--- config.mk ---
export PLATFORM = asap7
export DESIGN_NAME = riscv_datapath_flat
export DESIGN_NICKNAME = d
export VERILOG_FILES = /design/src/rtl/riscv_datapath_if.sv /design/src/rtl/riscv_datapath.sv /design/src/flat_wrapper.sv
export SDC_FILE = /design/constraint.sdc
export NUM_CORES = 2
export LEC_CHECK = 0
export BUFFER_PORTS_ARGS = -buffer_cell BUFx2_ASAP7_75t_R
export CORE_ASPECT_RATIO = 0.7
export CORE_MARGIN = 1
export CORE_UTILIZATION = 60
export CORNER = WC
export DETAILED_ROUTE_END_ITERATION = 12
export PLACE_DENSITY = 0.9
export RECOVER_POWER = 100
export SLEW_MARGIN = 0
export SYNTH_ARGS = -nofsm -noshare
export SYNTH_HDL_FRONTEND = slang
export SYNTH_SLANG_ARGS = --single-unit
--- constraint.sdc ---
# times in ps, capacitances in fF
create_clock -name clk -period 1730 [get_ports clk]
set_clock_uncertainty 5 [all_clocks]
set_input_delay 86.5 -clock clk [delete_from_list [all_inputs] [get_ports clk]]
set_output_delay 86.5 -clock clk [all_outputs]
set_load 10 [all_outputs]
--- src/rtl/riscv_datapath_if.sv ---
// Bus between the RV32I datapath and its controller / memories.
// The master drives instruction, memory read data and control strobes;
// the slave (the datapath) returns PC, ALU and write-back results.
interface riscv_datapath_if;
    logic [31:0] instr;
    logic [31:0] dReadData;
    logic        loadPC;
    logic        PCSrc;
    logic        ALUSrc;
    logic [3:0]  ALUCtrl;
    logic        RegWrite;
    logic        MemToReg;
    logic [31:0] PC;
    logic        Zero;
    logic [31:0] dAddress;
    logic [31:0] dWriteData;
    logic [31:0] WriteBackData;

    modport master (
        output instr, dReadData, loadPC, PCSrc, ALUSrc, ALUCtrl, RegWrite, MemToReg,
        input  PC, Zero, dAddress, dWriteData, WriteBackData
    );

    modport slave (
        input  instr, dReadData, loadPC, PCSrc, ALUSrc, ALUCtrl, RegWrite, MemToReg,
        output PC, Zero, dAddress, dWriteData, WriteBackData
    );
endinterface

--- src/rtl/riscv_datapath.sv ---
// RV32I multicycle datapath core: PC, 32x32 register file, immediate
// generator, ALU and write-back mux. All sequencing comes from an external
// controller through the interface strobes.
module riscv_datapath #(
    parameter logic [31:0] INITIAL_PC = 32'h00400000
) (
    input logic              clk,
    input logic              rst,
    riscv_datapath_if.slave  bus
);

    localparam logic [6:0] OPC_OPIMM  = 7'b0010011;
    localparam logic [6:0] OPC_LOAD   = 7'b0000011;
    localparam logic [6:0] OPC_STORE  = 7'b0100011;
    localparam logic [6:0] OPC_BRANCH = 7'b1100011;

    localparam logic [3:0] ALU_AND = 4'b0000;
    localparam logic [3:0] ALU_OR  = 4'b0001;
    localparam logic [3:0] ALU_ADD = 4'b0010;
    localparam logic [3:0] ALU_SUB = 4'b0110;
    localparam logic [3:0] ALU_XOR = 4'b0101;
    localparam logic [3:0] ALU_SLT = 4'b0100;
    localparam logic [3:0] ALU_SRL = 4'b1000;
    localparam logic [3:0] ALU_SLL = 4'b1001;
    localparam logic [3:0] ALU_SRA = 4'b1010;

    logic [31:0] pc_q, pc_d;
    logic [31:0] rf_q [32];

    logic [4:0]  rs1, rs2, rd;
    logic [6:0]  opcode;
    logic [31:0] rs1_data, rs2_data;
    logic [31:0] imm;
    logic [31:0] imm_b;
    logic [31:0] alu_b;
    logic [31:0] alu_res;
    logic [31:0] wb_data;
    logic        unused_funct3;

    // The ALU is a pure function of operation and operands; any
    // unassigned code yields zero so the controller can park the ALU.
    function automatic logic [31:0] alu_op(input logic [3:0] op,
                                           input logic [31:0] a,
                                           input logic [31:0] b);
        logic [4:0] sh;
        sh = b[4:0];
        case (op)
            ALU_AND: alu_op = a & b;
            ALU_OR:  alu_op = a | b;
            ALU_ADD: alu_op = a + b;
            ALU_SUB: alu_op = a - b;
            ALU_XOR: alu_op = a ^ b;
            ALU_SLT: alu_op = ($signed(a) < $signed(b)) ? 32'd1 : 32'd0;
            ALU_SRL: alu_op = a >> sh;
            ALU_SLL: alu_op = a << sh;
            ALU_SRA: alu_op = $unsigned($signed(a) >>> sh);
            default: alu_op = 32'd0;
        endcase
    endfunction

    assign rs1    = bus.instr[19:15];
    assign rs2    = bus.instr[24:20];
    assign rd     = bus.instr[11:7];
    assign opcode = bus.instr[6:0];

    // funct3 is decoded by the controller, not here.
    assign unused_funct3 = ^bus.instr[14:12];

    // x0 is hardwired to zero on both read ports.
    assign rs1_data = (rs1 == 5'd0) ? 32'd0 : rf_q[rs1];
    assign rs2_data = (rs2 == 5'd0) ? 32'd0 : rf_q[rs2];

    // Branch offset is always formed from the B-type fields so the PC mux
    // does not depend on the immediate decoder.
    assign imm_b = {{20{bus.instr[31]}}, bus.instr[7], bus.instr[30:25],
                    bus.instr[11:8], 1'b0};

    // Immediate generator: format chosen by opcode, zero for anything else.
    always_comb begin
        imm = 32'd0;
        case (opcode)
            OPC_OPIMM, OPC_LOAD: imm = {{20{bus.instr[31]}}, bus.instr[31:20]};
            OPC_STORE:           imm = {{20{bus.instr[31]}}, bus.instr[31:25], bus.instr[11:7]};
            OPC_BRANCH:          imm = imm_b;
            default:             imm = 32'd0;
        endcase
    end

    assign alu_b   = bus.ALUSrc ? imm : rs2_data;
    assign alu_res = alu_op(bus.ALUCtrl, rs1_data, alu_b);
    assign wb_data = bus.MemToReg ? bus.dReadData : alu_res;

    assign bus.Zero          = (alu_res == 32'd0);
    assign bus.dAddress      = alu_res;
    assign bus.dWriteData    = rs2_data;
    assign bus.WriteBackData = wb_data;
    assign bus.PC            = pc_q;

    // Next PC: sequential or branch target, both relative to the current PC.
    always_comb begin
        pc_d = pc_q;
        if (bus.loadPC) begin
            pc_d = bus.PCSrc ? (pc_q + imm_b) : (pc_q + 32'd4);
        end
    end

    // PC register; reset wins over any update.
    always_ff @(posedge clk) begin
        if (rst) begin
            pc_q <= INITIAL_PC;
        end else begin
            pc_q <= pc_d;
        end
    end

    // Register file write port; reset clears every entry and suppresses
    // any write presented on the same edge.
    always_ff @(posedge clk) begin
        if (rst) begin
            for (int i = 0; i < 32; i++) begin
                rf_q[i] <= 32'd0;
            end
        end else if (bus.RegWrite && (rd != 5'd0)) begin
            rf_q[rd] <= wb_data;
        end
    end

endmodule

--- src/flat_wrapper.sv ---
// flat-port wrapper written by rule: the top's interface ports become plain ports
module riscv_datapath_flat 
#(
    parameter logic [31:0] INITIAL_PC = 32'h00400000
)
  (clk, rst, bus_instr, bus_dReadData, bus_loadPC, bus_PCSrc, bus_ALUSrc, bus_ALUCtrl, bus_RegWrite, bus_MemToReg, bus_PC, bus_Zero, bus_dAddress, bus_dWriteData, bus_WriteBackData);
  riscv_datapath_if bus_i ();
  input logic clk;
  input logic rst;
  input wire logic [$bits(bus_i.instr)-1:0] bus_instr;
  input wire logic [$bits(bus_i.dReadData)-1:0] bus_dReadData;
  input wire logic [$bits(bus_i.loadPC)-1:0] bus_loadPC;
  input wire logic [$bits(bus_i.PCSrc)-1:0] bus_PCSrc;
  input wire logic [$bits(bus_i.ALUSrc)-1:0] bus_ALUSrc;
  input wire logic [$bits(bus_i.ALUCtrl)-1:0] bus_ALUCtrl;
  input wire logic [$bits(bus_i.RegWrite)-1:0] bus_RegWrite;
  input wire logic [$bits(bus_i.MemToReg)-1:0] bus_MemToReg;
  output wire logic [$bits(bus_i.PC)-1:0] bus_PC;
  output wire logic [$bits(bus_i.Zero)-1:0] bus_Zero;
  output wire logic [$bits(bus_i.dAddress)-1:0] bus_dAddress;
  output wire logic [$bits(bus_i.dWriteData)-1:0] bus_dWriteData;
  output wire logic [$bits(bus_i.WriteBackData)-1:0] bus_WriteBackData;
  assign bus_i.instr = bus_instr;
  assign bus_i.dReadData = bus_dReadData;
  assign bus_i.loadPC = bus_loadPC;
  assign bus_i.PCSrc = bus_PCSrc;
  assign bus_i.ALUSrc = bus_ALUSrc;
  assign bus_i.ALUCtrl = bus_ALUCtrl;
  assign bus_i.RegWrite = bus_RegWrite;
  assign bus_i.MemToReg = bus_MemToReg;
  assign bus_PC = bus_i.PC;
  assign bus_Zero = bus_i.Zero;
  assign bus_dAddress = bus_i.dAddress;
  assign bus_dWriteData = bus_i.dWriteData;
  assign bus_WriteBackData = bus_i.WriteBackData;
  riscv_datapath #(.INITIAL_PC(INITIAL_PC)) u_core (.clk(clk), .rst(rst), .bus(bus_i));
endmodule
--- asap7_excerpts/config.mk ---
# Some lines of asap7/config.mk
# The design's config.mk overrides what is set with ?=.
export DONT_USE_CELLS          = *x1p*_ASAP7* *xp*_ASAP7*
export DONT_USE_CELLS          += SDF* ICG*
export MIN_ROUTING_LAYER       ?= M2
export MIN_CLK_ROUTING_LAYER   ?= M4
export MAX_ROUTING_LAYER       ?= M7
--- asap7_excerpts/tech.lef ---
# Some lines of asap7/lef/asap7_tech_1x_201209.lef
LAYER M1
  TYPE ROUTING ;
  DIRECTION VERTICAL ;
  PITCH 0.036 ;
  WIDTH 0.018 ;
END M1
LAYER M2
  TYPE ROUTING ;
  DIRECTION HORIZONTAL ;
  WIDTH 0.018 ;
  PITCH 0.045 0.036 ;
END M2
LAYER M3
  TYPE ROUTING ;
  DIRECTION VERTICAL ;
  PITCH 0.036 ;
  WIDTH 0.018 ;
END M3
LAYER M4
  TYPE ROUTING ;
  DIRECTION HORIZONTAL ;
  PITCH 0.048 ;
  WIDTH 0.024 ;
END M4
LAYER M5
  TYPE ROUTING ;
  DIRECTION VERTICAL ;
  PITCH 0.048 ;
  WIDTH 0.024 ;
END M5
LAYER M6
  TYPE ROUTING ;
  DIRECTION HORIZONTAL ;
  PITCH 0.064 ;
  WIDTH 0.032 ;
END M6
LAYER M7
  TYPE ROUTING ;
  DIRECTION VERTICAL ;
  PITCH 0.064 ;
  WIDTH 0.032 ;
  TYPE ROUTING ;
  DIRECTION VERTICAL ;
END M7
# Some lines of asap7/lef/asap7sc7p5t_28_R_1x_220121a.lef
SITE asap7sc7p5t
  CLASS CORE ;
  SIZE 0.054 BY 0.270 ;
END asap7sc7p5t
--- asap7_excerpts/setRC.tcl ---
# Some lines of asap7/setRC.tcl
# kohm/um and fF/um, for estimates until the routed wires are extracted.
set_layer_rc -layer M2 -resistance 4.62311E-02 -capacitance 1.84542E-01
set_layer_rc -layer M3 -resistance 3.63251E-02 -capacitance 1.53955E-01
set_layer_rc -layer M4 -resistance 2.03083E-02 -capacitance 1.89434E-01
set_layer_rc -layer M5 -resistance 1.93005E-02 -capacitance 1.71593E-01
set_layer_rc -layer M6 -resistance 1.18619E-02 -capacitance 1.76146E-01
set_layer_rc -layer M7 -resistance 1.25311E-02 -capacitance 1.47030E-01
set_wire_rc -signal -resistance 3.23151E-02 -capacitance 1.73323E-01
set_wire_rc -clock -resistance 5.13971E-02 -capacitance 1.44549E-01
--- asap7_excerpts/cells.lib ---
/* Excerpt of the cell library that the flow read, with its values unchanged. Cells: for some kinds
   of gate, the type with the most instances after synthesis. It also covers part of the worst setup
   path after synthesis. Delay tables are given for some arcs of that path, cut to the rows and
   columns near its slews and loads. Where several tables fit an arc's edges, the slowest sets its
   delay; tables that set no delay on this path are left out. Further tables are examples, with
   their first few index points only. Units and nominal conditions, the same in each file, are given
   once. Everything else is left out. */
/* asap7/lib/NLDM/asap7sc7p5t_AO_RVT_SS_nldm_211120.lib.gz */
library (asap7sc7p5t_AO_RVT_SS_nldm_211120) {
  delay_model : table_lookup;
  capacitive_load_unit (1,ff);
  leakage_power_unit : "1pW";
  time_unit : "1ps";
  voltage_unit : "1V";
  input_threshold_pct_fall : 50;
  input_threshold_pct_rise : 50;
  nom_temperature : 100;
  nom_voltage : 0.63;
  output_threshold_pct_fall : 50;
  output_threshold_pct_rise : 50;
  slew_lower_threshold_pct_fall : 10;
  slew_lower_threshold_pct_rise : 10;
  slew_upper_threshold_pct_fall : 90;
  slew_upper_threshold_pct_rise : 90;
  operating_conditions (PVT_0P63V_100C) {
    process : 1;
    temperature : 100;
    voltage : 0.63;
  }
  lu_table_template (delay_template_7x7_x1) {
    variable_1 : input_net_transition;
    variable_2 : total_output_net_capacitance;
  }
  cell (AO21x1_ASAP7_75t_R) {
    area : 0.08748;
    leakage_power () {
      value : 1595.57;
    }
    pin (Y) {
      direction : output;
      function : "(A1 * A2) + (B)";
      timing () {
        related_pin : "A2";
        timing_sense : positive_unate;
        timing_type : combinational;
        cell_rise (delay_template_7x7_x1) {
          index_1 ("20, 40");
          index_2 ("0.72, 1.44, 2.88");
          values ( \
            "29.2245, 34.4322, 44.0687", \
            "34.8006, 40.0565, 49.6817" \
          );
        }
      }
    }
    pin (A1) {
      direction : input;
      capacitance : 0.514506;
    }
    pin (A2) {
      direction : input;
      capacitance : 0.528252;
    }
    pin (B) {
      direction : input;
      capacitance : 0.529141;
    }
  }
}
/* asap7/lib/NLDM/asap7sc7p5t_INVBUF_RVT_SS_nldm_220122.lib.gz */
library (asap7sc7p5t_INVBUF_RVT_SS_nldm_211120) {
  lu_table_template (delay_template_7x7_x1) {
    variable_1 : input_net_transition;
    variable_2 : total_output_net_capacitance;
  }
  cell (BUFx4f_ASAP7_75t_R) {
    area : 0.11664;
    pin (Y) {
      direction : output;
      function : "A";
      timing () {
        related_pin : "A";
        timing_sense : positive_unate;
        timing_type : combinational;
        cell_rise (delay_template_7x7_x1) {
          index_1 ("10, 20, 40");
          index_2 ("2.88, 5.76, 11.52");
          values ( \
            "24.9774, 30.2299, 39.8975", \
            "28.7591, 34.0013, 43.5841", \
            "35.4443, 40.6857, 50.2583" \
          );
        }
      }
    }
    pin (A) {
      direction : input;
      capacitance : 0.948612;
    }
  }
}
/* asap7/lib/NLDM/asap7sc7p5t_OA_RVT_SS_nldm_211120.lib.gz */
library (asap7sc7p5t_OA_RVT_SS_nldm_211120) {
  cell (OA21x2_ASAP7_75t_R) {
    area : 0.10206;
    leakage_power () {
      value : 2495.68;
    }
    pin (Y) {
      direction : output;
      function : "(A1 * B) + (A2 * B)";
    }
    pin (A1) {
      direction : input;
      capacitance : 0.513005;
    }
    pin (A2) {
      direction : input;
      capacitance : 0.542924;
    }
    pin (B) {
      direction : input;
      capacitance : 0.531608;
    }
  }
}
/* asap7/lib/NLDM/asap7sc7p5t_SEQ_RVT_SS_nldm_220123.lib */
library (asap7sc7p5t_SEQ_RVT_SS_nldm_220123) {
  power_lut_template (passive_power_template_7x1) {
    variable_1 : input_transition_time;
  }
  cell (DFFHQNx1_ASAP7_75t_R) {
    area : 0.2916;
    leakage_power () {
      value : 3148.24;
    }
    pin (QN) {
      direction : output;
      function : "IQN";
    }
    pin (CLK) {
      direction : input;
      capacitance : 0.446638;
      internal_power () {
        when : "(!D * !QN)";
        fall_power (passive_power_template_7x1) {
          index_1 ("5, 10");
          values ( \
            "0.451302, 0.449199" \
          );
        }
      }
    }
    pin (D) {
      direction : input;
      capacitance : 0.524726;
    }
    ff (IQN,IQNN) {
      clocked_on : "CLK";
      next_state : "!D";
    }
  }
}
/* asap7/lib/NLDM/asap7sc7p5t_SIMPLE_RVT_SS_nldm_211120.lib.gz */
library (asap7sc7p5t_SIMPLE_RVT_SS_nldm_211120) {
  lu_table_template (delay_template_7x7_x1) {
    variable_1 : input_net_transition;
    variable_2 : total_output_net_capacitance;
  }
  cell (AND2x4_ASAP7_75t_R) {
    area : 0.1458;
    pin (Y) {
      direction : output;
      function : "(A * B)";
      timing () {
        related_pin : "B";
        timing_sense : positive_unate;
        timing_type : combinational;
        cell_rise (delay_template_7x7_x1) {
          index_1 ("20, 40, 80");
          index_2 ("5.76, 11.52");
          values ( \
            "37.3114, 47.2811", \
            "43.4613, 53.421", \
            "52.425, 62.5623" \
          );
        }
      }
    }
    pin (A) {
      direction : input;
      capacitance : 0.952813;
    }
    pin (B) {
      direction : input;
      capacitance : 0.914873;
    }
  }
  cell (MAJx2_ASAP7_75t_R) {
    area : 0.13122;
    pin (Y) {
      direction : output;
      function : "(A * B) + (A * C) + (B * C)";
      timing () {
        related_pin : "C";
        timing_sense : positive_unate;
        timing_type : combinational;
        when : "(!A * B)";
        cell_fall (delay_template_7x7_x1) {
          index_1 ("5, 10, 20, 40, 80");
          index_2 ("1.44, 2.88");
          values ( \
            "40.892, 46.3358", \
            "42.5983, 48.054", \
            "45.5792, 51.0205", \
            "50.9122, 56.3438", \
            "59.708, 65.3224" \
          );
        }
      }
    }
    pin (A) {
      direction : input;
      capacitance : 0.55588;
    }
    pin (B) {
      direction : input;
      capacitance : 1.04623;
    }
    pin (C) {
      direction : input;
      capacitance : 0.882621;
    }
  }
  cell (NOR2x1_ASAP7_75t_R) {
    area : 0.08748;
    pin (Y) {
      direction : output;
      function : "(!A * !B)";
      timing () {
        related_pin : "B";
        timing_sense : negative_unate;
        timing_type : combinational;
        cell_rise (delay_template_7x7_x1) {
          index_1 ("40, 80");
          index_2 ("0.72, 1.44");
          values ( \
            "20.4932, 26.8619", \
            "25.4163, 33.7926" \
          );
        }
      }
    }
    pin (A) {
      direction : input;
      capacitance : 0.940205;
    }
    pin (B) {
      direction : input;
      capacitance : 0.955654;
    }
  }
}
; Yosys cells after proc, flatten, opt, wreduce, memory -nomap -nowiden
; Memory sizes are Yosys's and may differ from the RTL's.
; Cells that the tools add are included.
[totals]
memories = 1
mem_bits_ro = 0
latch_bits = 0
reg_bits = 32
out_inout_bits = 129
ram_bits = 1024
inputBits = 75
[classes]
n_shift = 3
div_mod_pow = 0
n_reduce_logical = 8
n_mux = 16
n_addsub = 4
n_eq_ne = 12
n_bitwise = 3
mul = 0
magnitude_cmp = 1
[memory_table]
columns = name, depth, word_bits, rd, rd_ports_with_merged_regs, wr, line_no
row1 = u_core.rf_q, 32, 32, 2, 0, 32, riscv_datapath.sv:28  ; logic [31:0] rf_q [32];
[ops]
columns = cell, n
row1 = one-hot mux 32 bit (9 select lines), 1
row2 = two-way mux 32 bit, 6
row3 = one-hot mux 32 bit (3 select lines), 1
row4 = adder 32 bit, 2
row5 = adder 32 x 3 -> 32 bit (second input constant), 1
row6 = bitwise AND 32 bit, 1
row7 = zero test 32 bit, 1
row8 = < comparator 32 bit, 1
row9 = bitwise OR 32 bit, 1
row10 = OR reduction 32 bit, 1
row11 = left shift 32 x 5 -> 32 bit, 1
row12 = right shift 32 x 5 -> 32 bit, 1
row13 = >>> shifter 32 x 5 -> 32 bit, 1
row14 = subtractor 32 bit, 1
row15 = XOR 32 bit, 1
row16 = == test 4 x 3 -> 1 bit (second input constant), 3
row17 = == test 4 bit (second input constant), 3
row18 = zero test 5 bit, 2
row19 = == test 7 x 2 -> 1 bit (second input constant), 1
row20 = == test 7 x 5 -> 1 bit (second input constant), 1
row21 = == test 7 x 6 -> 1 bit (second input constant), 1
row22 = == test 7 bit (second input constant), 1
row23 = two-way mux 1 bit, 7
row24 = two-way mux 5 bit, 1
row25 = 6 further kinds, 6

; Logic depth before layout (Yosys ltp)
[depth]
ltp_word = 9
mapped_depth = 31
mapped_depth_nobuf = 26

; Worst setup path after synthesis
; Ideal clock, no wire load.
[synth_timing]
path_type = input-to-output
from = input bus_instr[20]
to = output bus_Zero
arrival_ps = 1275.4
required_time_ps = 1638.5
path_stages = 26
path_slack_ps = 363.1
cell_sequence = BUFx6f -> BUFx4f -> BUFx6f -> BUFx4f -> BUFx2 -> AO21x1 -> AOI211x1 -> AOI211x1 -> AOI211x1 -> MAJx2 -> AO31x2 -> AND3x1 -> AOI211x1 -> OAI21x1 -> AO31x2 -> MAJx2 -> INVx1 -> MAJx2 -> FAx1 -> AO221x1 -> OR5x1 -> AO211x2 -> NOR2x1 -> AND4x1 -> AND4x1 -> AND2x4
[synth_rtl]
columns = item, line_no
row1 = "start, declared", flat_wrapper.sv:10  ; input wire logic [$bits(bus_i.instr)-1:0] bus_instr;
row2 = memory (32 x 32 bit) / zero test 5 bit (equally long branches), n/a
row3 = two-way mux 32 bit (*), riscv_datapath.sv:71  ; assign rs2_data = (rs2 == 5'd0) ? 32'd0 : rf_q[rs2];
row4 = via bus_dWriteData[7], flat_wrapper.sv:21  ; output wire logic [$bits(bus_i.dWriteData)-1:0] bus_dWriteData;
row5 = two-way mux 32 bit (*), riscv_datapath.sv:89  ; assign alu_b = bus.ALUSrc ? imm : rs2_data;
row6 = subtractor 32 bit / adder 32 bit (equally long branches), "riscv_datapath.sv:51, riscv_datapath.sv:50"
row7 = one-hot mux 32 bit (9 select lines) (*), riscv_datapath.sv:47  ; case (op)
row8 = via bus_dAddress[31], flat_wrapper.sv:20  ; output wire logic [$bits(bus_i.dAddress)-1:0] bus_dAddress;
row9 = zero test 32 bit (*), riscv_datapath.sv:93  ; assign bus.Zero = (alu_res == 32'd0);
row10 = "end, declared", flat_wrapper.sv:19  ; output wire logic [$bits(bus_i.Zero)-1:0] bus_Zero;
; Mark *: on every way through the listed nets, which the timed path passes. The rest lies on a longest branch.

; Final worst setup path
[layout_timing]
from = input bus_instr[21]
to = output bus_Zero
[layout_via]
elab_chain_len = 7
[layout_rtl]
columns = item, line_no
row1 = memory (32 x 32 bit) / zero test 5 bit (equally long branches), n/a
row2 = two-way mux 32 bit, riscv_datapath.sv:71
row3 = two-way mux 32 bit (*), riscv_datapath.sv:89
row4 = < comparator 32 bit, riscv_datapath.sv:53  ; ALU_SLT: alu_op = ($signed(a) < $signed(b)) ? 32'd1 : 32'd0;
row5 = two-way mux 1 bit, riscv_datapath.sv:53
row6 = one-hot mux 32 bit (9 select lines) (*), riscv_datapath.sv:47
row7 = zero test 32 bit (*), riscv_datapath.sv:93
; Every way passes the cells marked *; elsewhere a longest branch is shown, timed or not.

; The excerpt's cells in the synthesized netlist
[synth_cells_by_type]
columns = lib_cell, n, area_um2
row1 = OA21x2, 1037, 105.836
row2 = AO21x1, 1036, 90.629
row3 = DFFHQNx1, 1023, 298.307
row4 = NOR2x1, 195, 17.059
row5 = MAJx2, 60, 7.873
row6 = BUFx4f, 36, 4.199
row7 = AND2x4, 2, 0.292
row8 = other types (48), 6081, 587.064
row9 = total, 9470, 1111.258

; Slew, load and delay along the worst setup path after synthesis
; Ideal clock, no wire load.
[synth_launch]
path_type = input-to-output
port_arrival_ps = 86.5
[synth_path_arcs]
columns = lib_cell, pins, edges, input_transition_ps, load_cap_fF, arc_delay_ps, t_out_ps
row1 = BUFx6f, A -> Y, rise -> rise, 0.0, 9.09, 26.3, 112.8
row2 = BUFx4f, A -> Y, rise -> rise, 27.6, 8.90, 41.8, 154.5
row3 = BUFx6f, A -> Y, rise -> rise, 37.5, 7.72, 37.9, 192.4
row4 = BUFx4f, A -> Y, rise -> rise, 25.0, 5.60, 35.4, 227.8
row5 = BUFx2, A -> Y, rise -> rise, 26.0, 4.48, 42.6, 270.4
row6 = AO21x1, A2 -> Y, rise -> rise, 37.6, 0.83, 35.0, 305.3
row7 = AOI211x1, A2 -> Y, rise -> fall, 19.5, 1.44, 31.9, 337.2
row8 = AOI211x1, C -> Y, fall -> rise, 46.0, 11.36, 130.7, 467.9
row9 = AOI211x1, A2 -> Y, rise -> fall, 247.9, 0.88, 74.3, 542.2
row10 = MAJx2, C -> Y, fall -> fall, 78.9, 0.86, 57.2, 599.4
row11 = AO31x2, B -> Y, fall -> fall, 17.9, 2.44, 36.2, 635.7
row12 = AND3x1, B -> Y, fall -> fall, 19.2, 0.82, 27.0, 662.6
row13 = [2 not listed], n/a, n/a, n/a, n/a, n/a, n/a
row14 = AO31x2, A3 -> Y, fall -> fall, 39.8, 1.65, 39.3, 779.1
row15 = MAJx2, C -> Y, fall -> fall, 15.6, 0.58, 41.0, 820.1
row16 = INVx1, A -> Y, fall -> rise, 14.9, 0.88, 14.5, 834.6
row17 = MAJx2, C -> Y, rise -> rise, 17.8, 1.68, 37.7, 872.4
row18 = FAx1, A -> SN, rise -> fall, 22.2, 0.44, 54.0, 926.4
row19 = AO221x1, A1 -> Y, fall -> fall, 36.2, 0.43, 47.9, 974.3
row20 = OR5x1, D -> Y, fall -> fall, 16.4, 0.77, 72.4, 1046.7
row21 = AO211x2, B -> Y, fall -> fall, 26.7, 11.44, 69.7, 1116.5
row22 = NOR2x1, B -> Y, fall -> rise, 64.6, 0.51, 21.3, 1137.8
row23 = AND4x1, B -> Y, rise -> rise, 28.3, 0.51, 44.6, 1182.4
row24 = AND4x1, B -> Y, rise -> rise, 20.2, 0.91, 46.4, 1228.8
row25 = AND2x4, B -> Y, rise -> rise, 26.4, 10.00, 46.6, 1275.4
[synth_path_end]
arrival_ps = 1275.4
required_time_ps = 1638.5
path_slack_ps = 363.1

==> metrics.txt <==
status=finished with violations; failing checks=max-slew violations, negative setup slack; Post-DP HPWL=25.72 mm; Setup Fix Bufs, Post-CTS=0; I/O Buffers=199; share of post-route cells with drive strength above 1=35.08%; Syn Nets=9,550; #FFs+latches synth=1,023; Placer Congestion=0.7567; all-layer global routing usage=21.22%; first-pass GRT wire length=52.47 mm; hold buffers post-CTS=1; Top-Level Pins=204; cell with the most instances after synthesis=OA21x2; PwrDens=1396 mW/mm2; yosys warns=1; Slew @ Worst Pin=499.5 ps; worst-path maximum fanout=72; Seq/Total Area, Yosys=26.84%; fin worst setup slack=-12.14 ps; Synth top cells by count=OA21x2, AO21x1, DFFHQNx1; Fillers=8,276; period utilization=100.7%; WL/cell=4.024 um; synth unique cells=55; Setup violations, final=1; nets=9,086; Crit path arrival time=1651 ps; total routed wirelength=38.02 mm; Crit. End Element=output pin; Die ar.=0.002031 mm2; DR pass1 iterations=8; post-synthesis simple-gate area fraction=20.41%; Compound-Gate Fraction of Synth Area=40.35%; DRC errors left=0; CTS tree=done; Crit Path Class=input pin to output pin; Slew Viols, Final=622; VDD IR-drop max=1.172 mV; Core Region=0.001846 mm2; fmax=574.0 MHz; Chip Width=53.44 um; DP Worst Slack=98.79 ps; Fin. Hold Viols=0; RSZ-0062 raised after global routing=no; Overflow after GRT=0; leakage power=14,720 nW; area added between synthesis and finish=-0.006119%; Tmin final=1742 ps; syn avg cell area=0.1173 um2; clock buffer count from CTS=51; n_diodes=0; CTS HTree Levels=2; Mapped Cells=9,470; largest family of logic cells by synthesized area=compound AO/OA/AOI/OAI gates; Starting Density=60.20%; startpoint types=input pin; Rel. slew slack=-56.10%; insertion delay to the later sink of the worst-skew pair=137 ps; clock buffer depth=3; Design Area, Final=0.001111 mm2; Max Cap Viol=0; drt first-iter violations=3,885; CTS Sinks=1,023; Placement Cell Area=0.001082 mm2; Core Rows=133; vias in the first global route=82,657; post-route ant nets=0; Via density=10.58; CTS root buffer=BUFx16f; Synth area leader=DFFHQNx1; Req. time, crit path=1639 ps; largest net degree at the start of global routing=96; Adder-Cell Fraction of Synth Area=0.8003%; Main synth FF type=DFFHQNx1; post-synth top area share=26.84%; Async SR Flop Fraction=0%; cts repair resizes=0; CTS clk-pin slew, worst paths=24 ps; cell area after synthesis=0.001111 mm2; vias=99,905; XOR/XNOR Fraction of Synth Area=1.258%; Die Y-Extent=38.01 um; Hold WC Path Type=input pin to register; Synth area leaders=DFFHQNx1, OA21x2, AO21x1
-- critical path, stage by stage --
cell and delay [ps]:
BUFx8 51, INVx5 62, BUFx2 97, AND2x2 112, AO221x1 70, AOI21x1 38
NAND2x2 43, AND2x2 137, INVx3 48, BUFx2 149, OR3x1 109, AND3x1 47
OA211x2 53, OR4x1 65, OR4x1 84, AOI211x1 28, AND5x1 78, AND4x1 62
AND4x1 52, AND2x4 30, BUFx2 56
-- power breakdown --
group	leakage [nW]	switching, mW	total, mW	internal, mW
Clock	635	0.206	0.488	0.282
Sequential	2590	0.00804	0.574	0.563
Combinational	11500	0.298	0.489	0.179
-- placed cells by master (no fill, tap or decap), drive strengths merged, types with 5 or more instances in the layout --
master | netlist | final
AND2 | 385 | 385
AND3 | 228 | 228
AND4 | 39 | 39
AND5 | 7 | 7
AO21 | 1037 | 1037
AO211 | 33 | 33
AO22 | 38 | 38
AO221 | 140 | 140
AO222 | 5 | 5
AO31 | 19 | 19
AO32 | 50 | 50
AO33 | 16 | 16
AOI21 | 68 | 68
AOI211 | 83 | 83
AOI22 | 39 | 39
AOI221 | 29 | 29
BUF | 997 | 561
DFFHQN | 1023 | 1023
FA | 5 | 5
INV | 754 | 762
MAJ | 60 | 60
NAND2 | 797 | 797
NAND3 | 21 | 21
NOR2 | 195 | 195
NOR3 | 19 | 19
OA21 | 1037 | 1037
OA211 | 712 | 712
OA22 | 12 | 12
OA221 | 11 | 11
OA31 | 33 | 33
OA33 | 16 | 16
OAI21 | 620 | 620
OAI22 | 10 | 10
OR2 | 149 | 149
OR3 | 629 | 629
OR4 | 47 | 47
OR5 | 16 | 16
XNOR2 | 76 | 76
XOR2 | 11 | 11
-- area by class of cell --
cell class	count	area, um2	share of cell area, %
Multi-Input combinational cell	6695	698.0	62.82
Sequential cell	1023	298.3	26.85
Timing Repair Buffer	480	39.72	3.574
Inverter	754	33.55	3.019
Clock buffer	81	27.53	2.477
Tap cell	401	11.69	1.052
Clock inverter	12	2.318	0.2086
Tie cell	1	0.04374	0.003936
-- flip-flops by register name, summed over array words and instances (netlist names) --
| name | count |
|---|---|
| u_core.bus.PC | 31 |
| u_core.rf_q | 992 |
-- routing by layer --
metal | vias to the layer above | track usage [%] | share of wire [%] | wire (um)
M3 | 14489 | 38.15 | 41 | 15750
M1 | 32521 | - | - | -
M6 | 11 | 0.4892 | 1.0 | 386
M2 | 50317 | 45.37 | 24 | 9041
M7 | - | 0.1312 | 0.074 | 28
M5 | 344 | 4.750 | 4.7 | 1778
M4 | 2223 | 16.45 | 29 | 11030
-- metrics by stage --
stage | util [%] | power, mW | std cells | setup TNS (ps) | hold WS [ps]
after global placement | 58.61 | 1.055 | 9353 | 0 | 87.52
after floorplan | - | 0.9940 | 9470 | 0 | 85.90
final | 60.19 | 1.551 | 9447 | -12.14 | 34.99
after detailed placement | 58.61 | 1.060 | 9353 | 0 | 87.75
after CTS | 60.23 | 1.523 | 9447 | 0 | 19.14
after global routing | 60.19 | 1.559 | 9447 | 0 | 34.99
-- cells by family after synthesis --
logic type,after synthesis
fa+ha+maj,65
simple gates,2532
xor+xnor,87
compound gates,4011
other cells,1
flops,1023
buf+inv,1751
-- path summary, 6_finish.rpt --
check | from | to | slack, ps | cells past startpoint
max reg2reg | u_core.rf_q[17][1] | u_core.rf_q[9][26] | 209 | 19
min reg2reg | u_core.rf_q[4][19] | u_core.rf_q[4][19] | 89 | 2
min | bus_loadPC | u_core.bus.PC[19] | 35 | 2
max | bus_instr[21] | bus_Zero | -12 | 21
Note: power is estimated with default switching activity, not from simulation.
